===== src/rtl/mips_debug_controller_if.sv =====
// UART FIFO side of the MIPS debug controller: RX pop port and TX push port.
// Handshake: a byte moves only in a cycle where rd=1 with rx_empty=0, or wr=1 with tx_full=0.
interface mips_debug_controller_if;
  logic [7:0] rx_data;
  logic       rx_empty;
  logic       rd;
  logic [7:0] tx_data;
  logic       tx_full;
  logic       wr;

  modport master (
    input  rx_data, rx_empty, tx_full,
    output rd, tx_data, wr
  );

  modport slave (
    output rx_data, rx_empty, tx_full,
    input  rd, tx_data, wr
  );
endinterface


===== src/rtl/mips_debug_controller.sv =====
// Run/step/dump sequencer between the UART FIFOs and the MIPS pipeline.
// Optional feature: define AUTO_DUMP_EN to dump automatically after every step and after a run halts.
module mips_debug_controller #(
  parameter int         DEBUG_W  = 322,
  parameter int         CNT_W    = 32,
  parameter logic [7:0] CMD_RUN  = 8'h63,
  parameter logic [7:0] CMD_STEP = 8'h73,
  parameter logic [7:0] CMD_DUMP = 8'h64
) (
  input  logic                   clock,
  input  logic                   reset,
  mips_debug_controller_if.master uart,
  input  logic                   halt,
  input  logic [DEBUG_W-1:0]     debug_signal,
  output logic                   mips_enable,
  output logic                   halted,
  output logic                   busy,
  output logic [2:0]             state_o
);

  localparam int NB      = (DEBUG_W + 7) / 8;
  localparam int CNT_B   = CNT_W / 8;
  localparam int FRAME_B = CNT_B + NB;
  localparam int SR_W    = FRAME_B * 8;
  localparam int IDX_W   = $clog2(FRAME_B + 1);

  typedef enum logic [2:0] {
    S_IDLE      = 3'd0,
    S_RUN       = 3'd1,
    S_STEP      = 3'd2,
    S_DUMP_LOAD = 3'd3,
    S_DUMP_SEND = 3'd4
  } state_e;

`ifdef AUTO_DUMP_EN
  localparam state_e DONE_STATE = S_DUMP_LOAD;
`else
  localparam state_e DONE_STATE = S_IDLE;
`endif

  state_e             state_q, state_d;
  logic               en_q, en_d;
  logic               halted_q, halted_d;
  logic [CNT_W-1:0]   cnt_q, cnt_d;
  logic [SR_W-1:0]    sr_q, sr_d;
  logic [IDX_W-1:0]   idx_q, idx_d;
  logic [NB*8-1:0]    dbg_ext;

  always_ff @(posedge clock) begin
    if (reset) begin
      state_q  <= S_IDLE;
      en_q     <= 1'b0;
      halted_q <= 1'b0;
      cnt_q    <= '0;
      sr_q     <= '0;
      idx_q    <= '0;
    end else begin
      state_q  <= state_d;
      en_q     <= en_d;
      halted_q <= halted_d;
      cnt_q    <= cnt_d;
      sr_q     <= sr_d;
      idx_q    <= idx_d;
    end
  end

  always_comb begin
    state_d      = state_q;
    en_d         = 1'b0;
    halted_d     = halted_q;
    cnt_d        = cnt_q + CNT_W'(en_q);
    sr_d         = sr_q;
    idx_d        = idx_q;
    uart.rd      = 1'b0;
    uart.wr      = 1'b0;
    uart.tx_data = 8'h00;
    dbg_ext      = '0;
    dbg_ext[DEBUG_W-1:0] = debug_signal;

    case (state_q)
      S_IDLE: begin
        // Reset gates the pop so an in-flight reset cycle never consumes a byte.
        if (!uart.rx_empty && !reset) begin
          uart.rd = 1'b1;
          if (uart.rx_data == CMD_RUN && !halted_q) begin
            state_d = S_RUN;
            en_d    = 1'b1;
          end else if (uart.rx_data == CMD_STEP && !halted_q) begin
            state_d = S_STEP;
            en_d    = 1'b1;
          end else if (uart.rx_data == CMD_DUMP) begin
            state_d = S_DUMP_LOAD;
          end
        end
      end
      S_RUN: begin
        if (halt) begin
          halted_d = 1'b1;
          state_d  = DONE_STATE;
        end else begin
          en_d = 1'b1;
        end
      end
      S_STEP: begin
        if (halt) halted_d = 1'b1;
        state_d = DONE_STATE;
      end
      S_DUMP_LOAD: begin
        sr_d    = {cnt_q, dbg_ext};
        idx_d   = '0;
        state_d = S_DUMP_SEND;
      end
      S_DUMP_SEND: begin
        if (!uart.tx_full && !reset) begin
          uart.wr      = 1'b1;
          uart.tx_data = sr_q[SR_W-1 -: 8];
          sr_d         = sr_q << 8;
          idx_d        = idx_q + IDX_W'(1);
          if (idx_q == IDX_W'(FRAME_B - 1)) state_d = S_IDLE;
        end
      end
      default: state_d = S_IDLE;
    endcase
  end

  assign mips_enable = en_q;
  assign halted      = halted_q;
  assign busy        = (state_q != S_IDLE);
  assign state_o     = state_q;

endmodule


===== src/flat_wrapper.sv =====
// flat-port wrapper written by rule: the top's interface ports become plain ports
module mips_debug_controller_flat 
#(
  parameter int         DEBUG_W  = 322,
  parameter int         CNT_W    = 32,
  parameter logic [7:0] CMD_RUN  = 8'h63,
  parameter logic [7:0] CMD_STEP = 8'h73,
  parameter logic [7:0] CMD_DUMP = 8'h64
)
  (clock, reset, halt, debug_signal, mips_enable, halted, busy, state_o, uart_rx_data, uart_rx_empty, uart_tx_full, uart_rd, uart_tx_data, uart_wr);
  mips_debug_controller_if uart_i ();
  input  logic clock;
  input  logic reset;
  input  logic halt;
  input  logic [DEBUG_W-1:0] debug_signal;
  output logic mips_enable;
  output logic halted;
  output logic busy;
  output logic [2:0] state_o;
  input wire logic [$bits(uart_i.rx_data)-1:0] uart_rx_data;
  input wire logic [$bits(uart_i.rx_empty)-1:0] uart_rx_empty;
  input wire logic [$bits(uart_i.tx_full)-1:0] uart_tx_full;
  output wire logic [$bits(uart_i.rd)-1:0] uart_rd;
  output wire logic [$bits(uart_i.tx_data)-1:0] uart_tx_data;
  output wire logic [$bits(uart_i.wr)-1:0] uart_wr;
  assign uart_i.rx_data = uart_rx_data;
  assign uart_i.rx_empty = uart_rx_empty;
  assign uart_i.tx_full = uart_tx_full;
  assign uart_rd = uart_i.rd;
  assign uart_tx_data = uart_i.tx_data;
  assign uart_wr = uart_i.wr;
  mips_debug_controller #(.DEBUG_W(DEBUG_W), .CNT_W(CNT_W), .CMD_RUN(CMD_RUN), .CMD_STEP(CMD_STEP), .CMD_DUMP(CMD_DUMP)) u_core (.clock(clock), .reset(reset), .uart(uart_i), .halt(halt), .debug_signal(debug_signal), .mips_enable(mips_enable), .halted(halted), .busy(busy), .state_o(state_o));
endmodule

===== config.mk =====
export PLATFORM = ihp-sg13g2
export DESIGN_NAME = mips_debug_controller_flat
export DESIGN_NICKNAME = d
export VERILOG_FILES = /design/src/rtl/mips_debug_controller_if.sv /design/src/rtl/mips_debug_controller.sv /design/src/flat_wrapper.sv
export SDC_FILE = /design/constraint.sdc
export NUM_CORES = 1
export LEC_CHECK = 0
export ABC_CLOCK_PERIOD_IN_PS = 2300
export BUFFER_PORTS_ARGS = -buffer_cell sg13g2_buf_2
export CORE_MARGIN = 25
export CORE_UTILIZATION = 35
export DETAILED_ROUTE_END_ITERATION = 6
export GPL_TIMING_DRIVEN = 0
export PLACE_DENSITY = 0.59
export RECOVER_POWER = 25
export SLEW_MARGIN = 20
export SYNTH_ARGS = -nofsm -noshare
export SYNTH_HDL_FRONTEND = slang
export SYNTH_SLANG_ARGS = --single-unit

===== constraint.sdc =====
create_clock -name clock -period 2.3 [get_ports clock]
set_clock_uncertainty 0.1 [all_clocks]
set_input_delay 0.115 -clock clock [delete_from_list [all_inputs] [get_ports clock]]
set_output_delay 0.115 -clock clock [all_outputs]
set_load 0.05 [all_outputs]

* Word level (Yosys, flattened, before mapping) *
Index checks and enable logic that the tools add are counted.

cells by class
  add/subtract/negate cells = 2
  equal/unequal tests = 13
  multiplexer cells = 23
  reductions and logical operators = 15

operator list
  operator             count
  $pmux 360 s2         1
  $mux 360             1
  $add 32x1->32        1
  $eq 8x7->1 const B   3
  $mux 3               7
  $mux 8               2
  $pmux 3 s4           1
  $pmux 6 s2           1
  $mux 1               8
  $add 6x1->6 const B  1
  $eq 3x2->1 const B   2
  $eq 6x6->1 const B   1
  $mux 6               1
  $ne 2x1->1 const B   3
  $reduce_and 5->1     1
  $logic_and 1x1->1    4
  $logic_not 1->1      4
  $ne 4x1->1 const B   1
  $reduce_and 2->1     2
  $eq 3x1->1 const B   1
  $eq 3x3->1 const B   1
  $logic_not 3->1      1
  $reduce_bool 3->1    1
  $ne 2x2->1 const B   1
  other kinds (3)      3

word-level totals
  flip-flop bits (word level) = 403
  input port bits = 335
  output and inout port bits = 16
  word-level logic and storage cells = 59

* Depth between registers and ports, before layout *
Gate-level depths: netlist of the first run.

  depth in word-level cells = 6
  depth in mapped cells = 13
  mapped depth without buffers = 6

* Least setup slack after synthesis of the first run *
No wires, ideal clock.

  path type = register to register
  start = register u_core.state_q[1], in the netlist u_core.state_o[1]
  end = register u_core.en_q, in the netlist u_core.mips_enable
  library setup time = 127 ps
  arrival time = 1526 ps
  data required time = 2073 ps
  path slack = 547 ps
  stages on the path, launching flop included = 7
  path buffers = 1
  period minus slack after synthesis = 1753 ps
  cells stage by stage = dfrbpq_1 buf_16 nor3_2 inv_1 nor3_1 a22oi_1 nor2_1

on the way
  cells in the longest elaborated chain, start to end = 2
  elaborated cells on any way between the ends = 3
  classes of those cells = eq/ne (1); mux (1); reduce/logical (1)

RTL lines
  item                                           line                         text
  start: declaration                             mips_debug_controller.sv:41  state_e state_q, state_d;
  start signal: assignment                       mips_debug_controller.sv:58  state_q <= state_d;
  $eq 3x1->1 or $logic_not 3->1 (tied branches)  mips_debug_controller.sv:80  case (state_q)
  $pmux 1 s2 *                                   mips_debug_controller.sv:80
  end signal: assignment                         mips_debug_controller.sv:59  en_q <= en_d;
  end: declaration                               mips_debug_controller.sv:42  logic en_q, en_d;

Mark *: on every way between the ends. The rest lies on a longest branch, timed or not.
A chain may end at the register's enable or synchronous reset.

* Worst setup path after layout of the first run *
  start = register u_core.state_q[1], in the netlist u_core.state_o[1]
  end = register u_core.sr_q[224]

on the way
  cells in the longest elaborated chain, start to end = 3
  elaborated cells on any way between the ends = 6
  classes of those cells = eq/ne (3); mux (1); reduce/logical (2)

RTL lines
  item                                                              line                         text
  $eq 3x3->1 or $eq 3x2->1 (tied branches)                          mips_debug_controller.sv:80
  $ne 2x1->1 (no source line) or $reduce_bool 2->1 (tied branches)  --
  $reduce_and 2->1 (no source line)                                 --
  end signal: assignment                                            mips_debug_controller.sv:62  sr_q <= sr_d;
  end: declaration                                                  mips_debug_controller.sv:45  logic [SR_W-1:0] sr_q, sr_d;

Parallel ways exist; a longest one is shown, timed or not.

==> reports/metrics.yaml, run 1 <==
run_status:
  status: "finished clean"
synth:
  synth_area_leaders: "dfrbpq_1 49%, mux2_1 16%, nor2_1 12%"
  ys.flop_type: "dfrbpq_1"
  syn-instance-count: 2239
  synth-seq-cells: 403
  syn_area_mm2: 0.0403
  yosys_warnings: 1
  synth.cells.most_frequent: "686 x nor2_1, 403 x dfrbpq_1, 350 x mux2_1"
  synth_top_area_cell: "dfrbpq_1"
  syn_avg_cell_area_um2: 18.0
  synth_cell_type_count: 36
  synth_most_common_cell: "nor2_1"
  ys_seq_area_share_pct: 49.0
  synth_top_area_share_pct: 49.0
die:
  core_area_mm2: 0.114
  start_util_pct: 35.4
  die_w_um: 389
  nWellTaps: 0
  die_height_um: 389
  die_area_mm2: 0.152
  pin_count: 351
  rows: 89
clock_tree:
  cts_max_path_buffers: 3
  cts.htree.levels: 3
  tritoncts: "done"
  clock-root-buffer: "buf_16"
  clk-insertion-delay-late_ps: 290
  cts_sinks: 403
  clkTransAtPathRegs_ps: 30
  cts-buffers-inserted: 60
  cts_setup_buffers: 0
timing:
  tightestPinTransition_ps: 552
  fmax_mhz: 460
  rsz0062_at_grt: "no"
  setup_ws_ps: 124
  fanout_violations: 0
  hold_slack_ps: 48.5
  relSlewSlack_pct: 78.0
  slew_viol_final: 0
  fin_crit_sh_pct: 94.6
  hold_viol_final: 0
  setup_viol: 0
  period_minus_slack_ps: 2180
finish:
  stdcell_area_mm2: 0.0552
  antenna_cells: 0
  drive_above_1_share_pct: 17.1
  post-route-util_pct: 48.4
  fin_nets: 3845
  syn_to_final_growth_pct: 36.8
  fillCellCount: 6497
drt:
  drc: 0
  via_per_inst: 5.33
  num_vias: 18728
  first_pass_iters: 7
  drtIter0Drc: 844
  detail-route-antenna-nets: 0
  wire_per_inst_um: 28.3
  wl_um: 99400
hold_path:
  hold_start: "debug_signal[15]"
  min_path_cells: 4
  whs_endpoint: "u_core.sr_q[15]"
  worst_hold_path_type: "in2reg"
global_routing:
  grt_pass1_vias: 20226
  overflow: 0
  grtUsageTotal_pct: 8.34
  grt_max_degree: 9
  grt_pass1_wl_um: 149000
  antenna_found_initial: 2
pwr:
  p_comb_share_pct: 6.3
  peakVddDrop_mv: 4.52
  sw_frac_of_total_pct: 15.5
  clock_power_share_pct: 37.3
  p_switching_uw: 2640
  seqPwrFrac_pct: 56.4
  p_leak_uw: 4.08
  finalPower_uw: 17000
  power_density_mw_per_mm2: 308
  p_int_uw: 14400
critical_path:
  reg2reg_slack_ps: 120
  r2r_start: "u_core.state_o[1]"
  cp-start-kind: "flip-flop"
  cp.arrival_ps: 2210
  worstRegToRegCells: 14
  crit_path_max_fanout: 8
  worstSetupEndpointType: "flip-flop"
  r2r_end: "u_core.sr_q[224]"
  critPathRequiredTime_ps: 2340
  critPathKind: "reg2reg"
place:
  placed_area_mm2: 0.0476
  routabilityCongestion: 0.548
  pre_cts_ws_ps: -450
  hpwl_um: 78700
  port_buffers: 348
flow_run:
  maxCapViolCount: 0
worst max-delay path by stage:
stage                          to  slack [ps]               from
2_1_floorplan  u_core.mips_enable         550  u_core.state_o[1]
3_3_place_gp      u_core.sr_q[28]         670  u_core.state_o[1]
3_5_place_dp     u_core.sr_q[309]        -450  u_core.state_o[0]
4_1_cts          u_core.sr_q[311]           4  u_core.state_o[0]
5_1_grt          u_core.sr_q[224]           8  u_core.state_o[1]
6_report         u_core.sr_q[224]         120  u_core.state_o[1]
cell families after synthesis:
group | synth area share (%)
AND/OR/NAND/NOR | 24.6
flip-flops | 49.0
multiplexers | 15.8
buffers and inverters | 8.78
AO/OA/AOI/OAI | 0.936
XOR/XNOR | 0.936
other | 0.0180
layout by cell type, fill, tap and decap left out, types with 24 or more instances in the layout:
master	netlist	layout
a21oi_1	24	24
buf_1	55	243
buf_16	12	78
buf_2	11	351
buf_4	65	53
buf_8	63	57
dfrbpq_1	403	403
dlygate4sd3_1	0	295
mux2_1	350	350
nand2_1	25	25
nand3_1	30	30
nor2_1	686	688
nor2_2	56	54
nor3_1	349	351
tiehi	1	403
cell type report:
type	count	area, um^2	area share [%]
Sequential cell	403	19700	35.8
Multi-Input combinational cell	1622	17000	30.8
Timing Repair Buffer	807	9170	16.6
Buffer	206	3280	5.95
Clock buffer	66	2990	5.43
Tie cell	403	2920	5.30
Inverter	7	67.1	0.122
stage by stage:
stage / cells / setup TNS (ps)
2_1_floorplan: 2641 / 0
3_3_place_gp: 2989 / 0
3_5_place_dp: 3154 / -74820
4_1_cts: 3514 / 0
5_1_grt: 3514 / 0
6_report: 3514 / 0
worst max-delay path, cell delays in order (launching register included):
cell and delay (ps):
dfrbpq_1 210, buf_16 100, nand2b_2 110, buf_8 80
nand3b_1 130, buf_8 120, nand2_2 40, buf_8 80
buf_4 180, buf_16 120, buf_2 210, buf_8 140
buf_1 180, nor2_1 70, nor3_1 150
power by group through the flow:
stage                     Combinational (uW)  Clock (uW)  Sequential (uW)
after floorplan                          393           0             9670
after global placement                   713           0             9670
after detailed placement                 747           0             9670
after CTS                               1070        6430             9590
after global routing                    1170        6700             9590
final                                   1070        6340             9590
sequential cells by signal (all words and copies together) (netlist names):
name	count
u_core.cnt_q	32
u_core.halted	1
u_core.idx_q	6
u_core.mips_enable	1
u_core.sr_q	360
u_core.state_o	3
layer usage:
layer	up-vias	share of wire [%]	track usage [%]	routed length, um
Metal5	-	0.028	0	28
Metal4	4	1.4	0.0792	1380
Metal3	215	44	13.4	43900
Metal2	8548	54	20.6	54100
Metal1	9961	-	-	-
what timing repair did:
item	4_1_cts	5_1_grt
hold endpoints to repair	295	0
pin swaps	0	0
gates cloned	0	0
resized for setup	11	2
hold buffers	294	0
setup endpoints to repair	231	19
Power figures use the tool's default switching activity.
==> run 2: changes to the inputs <==
Settings changed: CORE_MARGIN 25 to not set.
==> reports/metrics.yaml, run 2 (synthesis gave the netlist of run 1 again) <==
run_status:
  status: "finished clean"
clock_tree:
  cts_max_path_buffers: 3  # unchanged
  cts_setup_buffers: 0  # unchanged
  cts.htree.levels: 3  # unchanged
  clkTransAtPathRegs_ps: 30  # about the same
  tritoncts: "done"
  clk-insertion-delay-late_ps: 290  # about the same
  cts-buffers-inserted: 60  # unchanged
  cts_sinks: 403  # unchanged
  clock-root-buffer: "buf_16"
finish:
  fillCellCount: 6467  # -0.46%
  instances_no_fill: 3521  # +0.20%
  drive_above_1_share_pct: 17.2  # +0.023 points
  post-route-util_pct: 48.5  # +0.14 points
  final_cell_mix: "688 x nor2_1, 403 x dfrbpq_1, 403 x tiehi"
  syn_to_final_growth_pct: 37.2
  top_regs: "u_core.sr_q: 360 flops, u_core.cnt_q: 32 flops, u_core.idx_q: 6 flops"
  antenna_cells: 0  # unchanged
  largest_register: "u_core.sr_q"
  fin_nets: 3852  # +0.18%
  largest_register_ffs: 360  # unchanged
  layout_commonest_cell: "nor2_1"
die:
  die_w_um: 374  # -3.9%
  start_util_pct: 35.4  # unchanged
  pin_count: 351  # unchanged
  core_area_mm2: 0.114  # unchanged
  die_area_mm2: 0.140  # -7.6%
  die_height_um: 374  # -3.9%
  nWellTaps: 0  # unchanged
  rows: 89  # unchanged
critical_path:
  crit_path_max_fanout: 8  # unchanged
  cp-start-kind: "flip-flop"
  crit_path_frequent_cell: "buf_8"
  worstSetupEndpointType: "flip-flop"
  cp_slowest_cell: "dfrbpq_1"
  critPathRequiredTime_ps: 2350  # about the same
  slowest_delay_ps: 210  # about the same
  crit_chain: "buf_16 > nand2b_2 > buf_8 > nand3b_1 > buf_8 > nand2_2 > buf_8 > buf_4 > buf_16 > buf_2 > buf_8 > buf_1 > nor2_1 > nor3_1"
  path_buf_inv: 9  # unchanged
  cp.arrival_ps: 2170  # -40 ps
  r2r_start: "u_core.state_o[1]"
  critPathTopFamily: "buffers and inverters"
  cp-startpoint: "u_core.state_o[1]"
  critPathKind: "reg2reg"
drt:
  drc: 0  # unchanged
  wl_um: 97000  # -2.4%
  num_vias: 18563  # -0.88%
  wire_per_inst_um: 27.5  # -2.6%
  first_pass_iters: 5  # -2
  via_per_inst: 5.27  # -1.1%
  detail-route-antenna-nets: 0  # unchanged
  drtIter0Drc: 769  # -8.9%
timing:
  rsz0062_at_grt: "no"
  hold_viol_final: 0  # unchanged
  setup_ws_ps: 178  # +54.0 ps
  tightestPinTransition_ps: 523  # -29.0 ps
  hold_slack_ps: 44.5  # -3.99 ps
  setup_viol: 0  # unchanged
  fanout_violations: 0  # unchanged
  period_minus_slack_ps: 2120  # -54.0 ps
  tns_ps: 0  # unchanged
  relSlewSlack_pct: 79.1  # +1.2 points
  fmax_mhz: 471  # +2.5%
  slew_viol_final: 0  # unchanged
  fin_crit_sh_pct: 92.3  # -2.3 points
global_routing:
  grt_max_degree: 9  # unchanged
  antenna_found_initial: 0  # -2
  overflow: 0  # unchanged
  grt_pass1_vias: 20000  # -1.1%
  grt_pass1_wl_um: 146000  # -2.0%
  grtUsageTotal_pct: 8.83  # +0.49 points
place:
  routabilityCongestion: 0.539  # -1.8%
  pre_cts_ws_ps: -507  # -57.3 ps
  port_buffers: 348  # unchanged
  dp_cells: 3154  # unchanged
  hpwl_um: 75800  # -3.6%
pwr:
  power_density_mw_per_mm2: 308  # about the same
  p_leak_uw: 4.08  # about the same
  peakVddDrop_mv: 5.87  # +30%
hold_path:
  hold_start: "debug_signal[203]"
  worst_hold_path_type: "in2reg"
flow_run:
  maxCapViolCount: 0  # unchanged
==> run 2: final cells by class <==
cell class,count,area (um^2),area share [%]
Tie cell,403,2920,5.29
Buffer,206,3320,6.00
Timing Repair Buffer,814,9290,16.8
Inverter,7,67.1,0.121
Clock buffer,66,2990,5.41
Sequential cell,403,19700,35.7
Multi-Input combinational cell,1622,17000,30.7
==> run 2: path summary, 6_finish.rpt <==
path / slack (ps) / to / depth (start not counted)
setup / recovery: 180 / u_core.sr_q[146] / 14
hold / removal: 40 / u_core.sr_q[203] / 4
setup reg to reg: 180 / u_core.sr_q[146] / 14
hold reg to reg: 190 / u_core.sr_q[322] / 2
==> run 2: worst register-to-register path: cells and delay by family (launching register included) <==
kind                   cells  stage delay, ps
buffers and inverters      9            1200
flip-flops                 1             210
AND/OR/NAND/NOR            5             470
==> run 2: metrics by stage <==
step | total power (uW) | area, um^2
floorplan | 10100 | 43200
CTS | 17100 | 55500
global route | 17500 | 55300
global placement | 10400 | 46400
finish | 17000 | 55300
detailed placement | 10400 | 47600
==> run 2: per-layer routing <==
metal	vias to the layer above	part of all wire, %	GRT usage (%)	wire length, um
Metal5	-	0	0	0
Metal4	0	1.3	0	1240
Metal3	207	44	14.2	43000
Metal2	8371	54	21.8	52700
Metal1	9985	-	-	-
==> run 2: power by group <==
part	switching [uW]	internal, uW
Clock	2210	4170
Combinational	444	630
Sequential	20.6	9570
==> run 2: repair_timing <==
item	4_1_cts	5_1_grt
hold buffers	301	0
gates resized for setup	11	3
hold endpoints to repair	302	0
setup endpoints to repair	232	17
==> run 3: changes to the inputs <==
Settings changed: CORE_UTILIZATION 35 to 60, PLACE_DENSITY 0.59 to 0.9.
==> reports/metrics.yaml, run 3 (synthesis gave the netlist of run 1 again) <==
die:
  pin_count: 351  # unchanged
  start_util_pct: 60.6  # +25 points
  core_area_mm2: 0.0665  # -42%
  die_w_um: 294  # -21%
  nWellTaps: 0  # unchanged
  die_area_mm2: 0.0866  # -38%
  die_height_um: 294  # -21%
  rows: 68  # -24%
drt:
  via_per_inst: 6.57  # +25%
  drc: 0  # unchanged
  routed-wl-metal3_um: 42900  # -0.36%
  drtIter0Drc: 2280  # +200%
  wire_per_inst_um: 35.8  # +30%
  wl_um: 127000  # +31%
  detail-route-antenna-nets: 0  # unchanged
  first_pass_iters: 5  # unchanged
  num_vias: 23283  # +25%
  wl_metal4_um: 20800  # +1600%
  wl_metal2_um: 63100  # +20%
hold_path:
  min_path_cells: 4  # unchanged
  worst_hold_path_type: "in2reg"
timing:
  period_minus_slack_ps: 2230  # +104 ps
  fmax_mhz: 449  # -4.7%
  fin_crit_sh_pct: 96.8  # +4.5 points
  fanout_violations: 0  # unchanged
  setup_viol: 0  # unchanged
  hold_viol_final: 0  # unchanged
  tns_ps: 0  # unchanged
  slew_viol_final: 0  # unchanged
  relSlewSlack_pct: 81.7  # +2.6 points
  rsz0062_at_grt: "no"
  hold_slack_ps: 38.6  # -5.90 ps
  tightestPinTransition_ps: 458  # -65.3 ps
global_routing:
  grtUsageTotal_pct: 18.6  # +9.7 points
  grt_pass1_wl_um: 182000  # +25%
  overflow: 0  # unchanged
  grt_pass1_vias: 22189  # +11%
  antenna_found_initial: 0  # unchanged
  grt_max_degree: 9  # unchanged
finish:
  layout_commonest_cell: "nor2_1"
  fillCellCount: 1921  # -70%
  antenna_cells: 0  # unchanged
  top_regs: "u_core.sr_q: 360 flops, u_core.cnt_q: 32 flops, u_core.idx_q: 6 flops"
  fin_nets: 3874  # +0.57%
  drive_above_1_share_pct: 17.3  # +0.15 points
  largest_register_ffs: 360  # unchanged
  largest_register: "u_core.sr_q"
  post-route-util_pct: 83.4  # +35 points
  stdcell_area_mm2: 0.0555  # +0.25%
  final_cell_mix: "687 x nor2_1, 403 x dfrbpq_1, 403 x tiehi"
  instances_no_fill: 3543  # +0.62%
  syn_to_final_growth_pct: 37.6
clock_tree:
  cts_sinks: 403  # unchanged
  clk-insertion-delay-late_ps: 350  # +60 ps
  clkTransAtPathRegs_ps: 30  # about the same
  clock-root-buffer: "buf_8"
  cts-buffers-inserted: 60  # unchanged
  cts_max_path_buffers: 3  # unchanged
  tritoncts: "done"
  cts_setup_buffers: 0  # unchanged
  cts.htree.levels: 3  # unchanged
place:
  routabilityCongestion: 0.568  # +5.4%
  placed_area_mm2: 0.0476  # unchanged
  dp_cells: 3154  # unchanged
  port_buffers: 348  # unchanged
  hpwl_um: 73200  # -3.5%
critical_path:
  crit_path_max_fanout: 8  # unchanged
  worstSetupEndpointType: "flip-flop"
  path_buf_inv: 9  # unchanged
  critPathKind: "reg2reg"
  cp_slowest_cell: "dfrbpq_1"
  crit_path_frequent_cell: "buf_8"
  cp-start-kind: "flip-flop"
  slowest_delay_ps: 210  # about the same
  critPathRequiredTime_ps: 2370  # +20 ps
  crit_chain: "buf_16 > nand2b_1 > buf_8 > nand3b_1 > buf_8 > nand2_2 > buf_8 > buf_4 > buf_16 > buf_2 > buf_8 > buf_1 > nor2_1 > nor3_1"
  cp.depth: 14  # unchanged
  worstRegToRegCells: 14  # unchanged
  cp.arrival_ps: 2300  # +130 ps
  critPathTopFamily: "buffers and inverters"
pwr:
  p_leak_uw: 1.27  # -69%
  p_int_uw: 14100  # -2.0%
  peakVddDrop_mv: 4.50  # -23%
  p_switching_uw: 2860  # +6.8%
  p_comb_share_pct: 7.1  # +0.8 points
  seqPwrFrac_pct: 56.6  # +0.3 points
  clock_power_share_pct: 36.3  # -1.1 points
  sw_frac_of_total_pct: 16.9  # +1.2 points
  power_density_mw_per_mm2: 305  # -0.89%
flow_run:
  maxCapViolCount: 0  # unchanged
run_status:
  status: "finished clean"
==> run 3: cell types whose count changed in the layout (fill, tap and decap cells not counted) <==
cell and delta:
nor3_1 -1, buf_2 +9, nor2_1 -1, nand2b_2 -1, nor3_2 +1, dlygate4sd2_1 -4, buf_1 -4, nor2_2 +1
dlygate4sd3_1 +22, buf_8 +8, buf_16 -9, nand2b_1 +1
==> run 3: cell type report <==
type,count,area (um^2),area share (%)
Buffer,206,3290,5.93
Clock buffer,66,2800,5.04
Inverter,7,67.1,0.121
Multi-Input combinational cell,1622,17000,30.6
Sequential cell,403,19700,35.6
Tie cell,403,2920,5.27
Timing Repair Buffer,836,9650,17.4
==> run 3: worst register-to-register path: cells and delay by family, from the launching register on <==
| kind | cells | stage delay (ps) |
|---|---|---|
| AND/OR/NAND/NOR | 5 | 570 |
| buffers and inverters | 9 | 1170 |
| flip-flops | 1 | 210 |
==> run 3: worst paths after layout <==
check | to | slack (ps) | from
setup / recovery | u_core.sr_q[302] | 70 | u_core.state_o[1]
hold / removal | u_core.sr_q[263] | 40 | debug_signal[263]
setup reg to reg | u_core.sr_q[302] | 70 | u_core.state_o[1]
hold reg to reg | u_core.sr_q[2] | 200 | u_core.sr_q[2]
==> run 3: through the flow <==
step	power (uW)	setup slack [ps]
after floorplan	10100	547
after global placement	10400	786
after detailed placement	10400	-347
after CTS	16600	58.7
after global routing	17200	10.2
final	16900	74.3
==> run 3: power groups by stage <==
stage	clock [uW]	combinational (uW)	sequential (uW)
global route	6350	1260	9590
floorplan	0	393	9670
detailed placement	0	730	9670
CTS	5960	1090	9590
global placement	0	687	9670
finish	6150	1200	9590
==> run 3: per-layer routing <==
layer / vias to the layer above / share of wire, % / GRT usage [%]
Metal1: 10022 / - / -
Metal2: 11122 / 50 / 49.0
Metal3: 2110 / 34 / 21.8
Metal4: 29 / 16 / 6.94
Metal5: - / 0.061 / 0
==> run 3: timing repair <==
| item | CTS | global route |
|---|---|---|
| gates resized for setup | 6 | 9 |
| gates cloned | 0 | 0 |
| hold buffers | 322 | 1 |
| hold endpoints to repair | 323 | 1 |
| endpoints found under the setup margin | 62 | 55 |
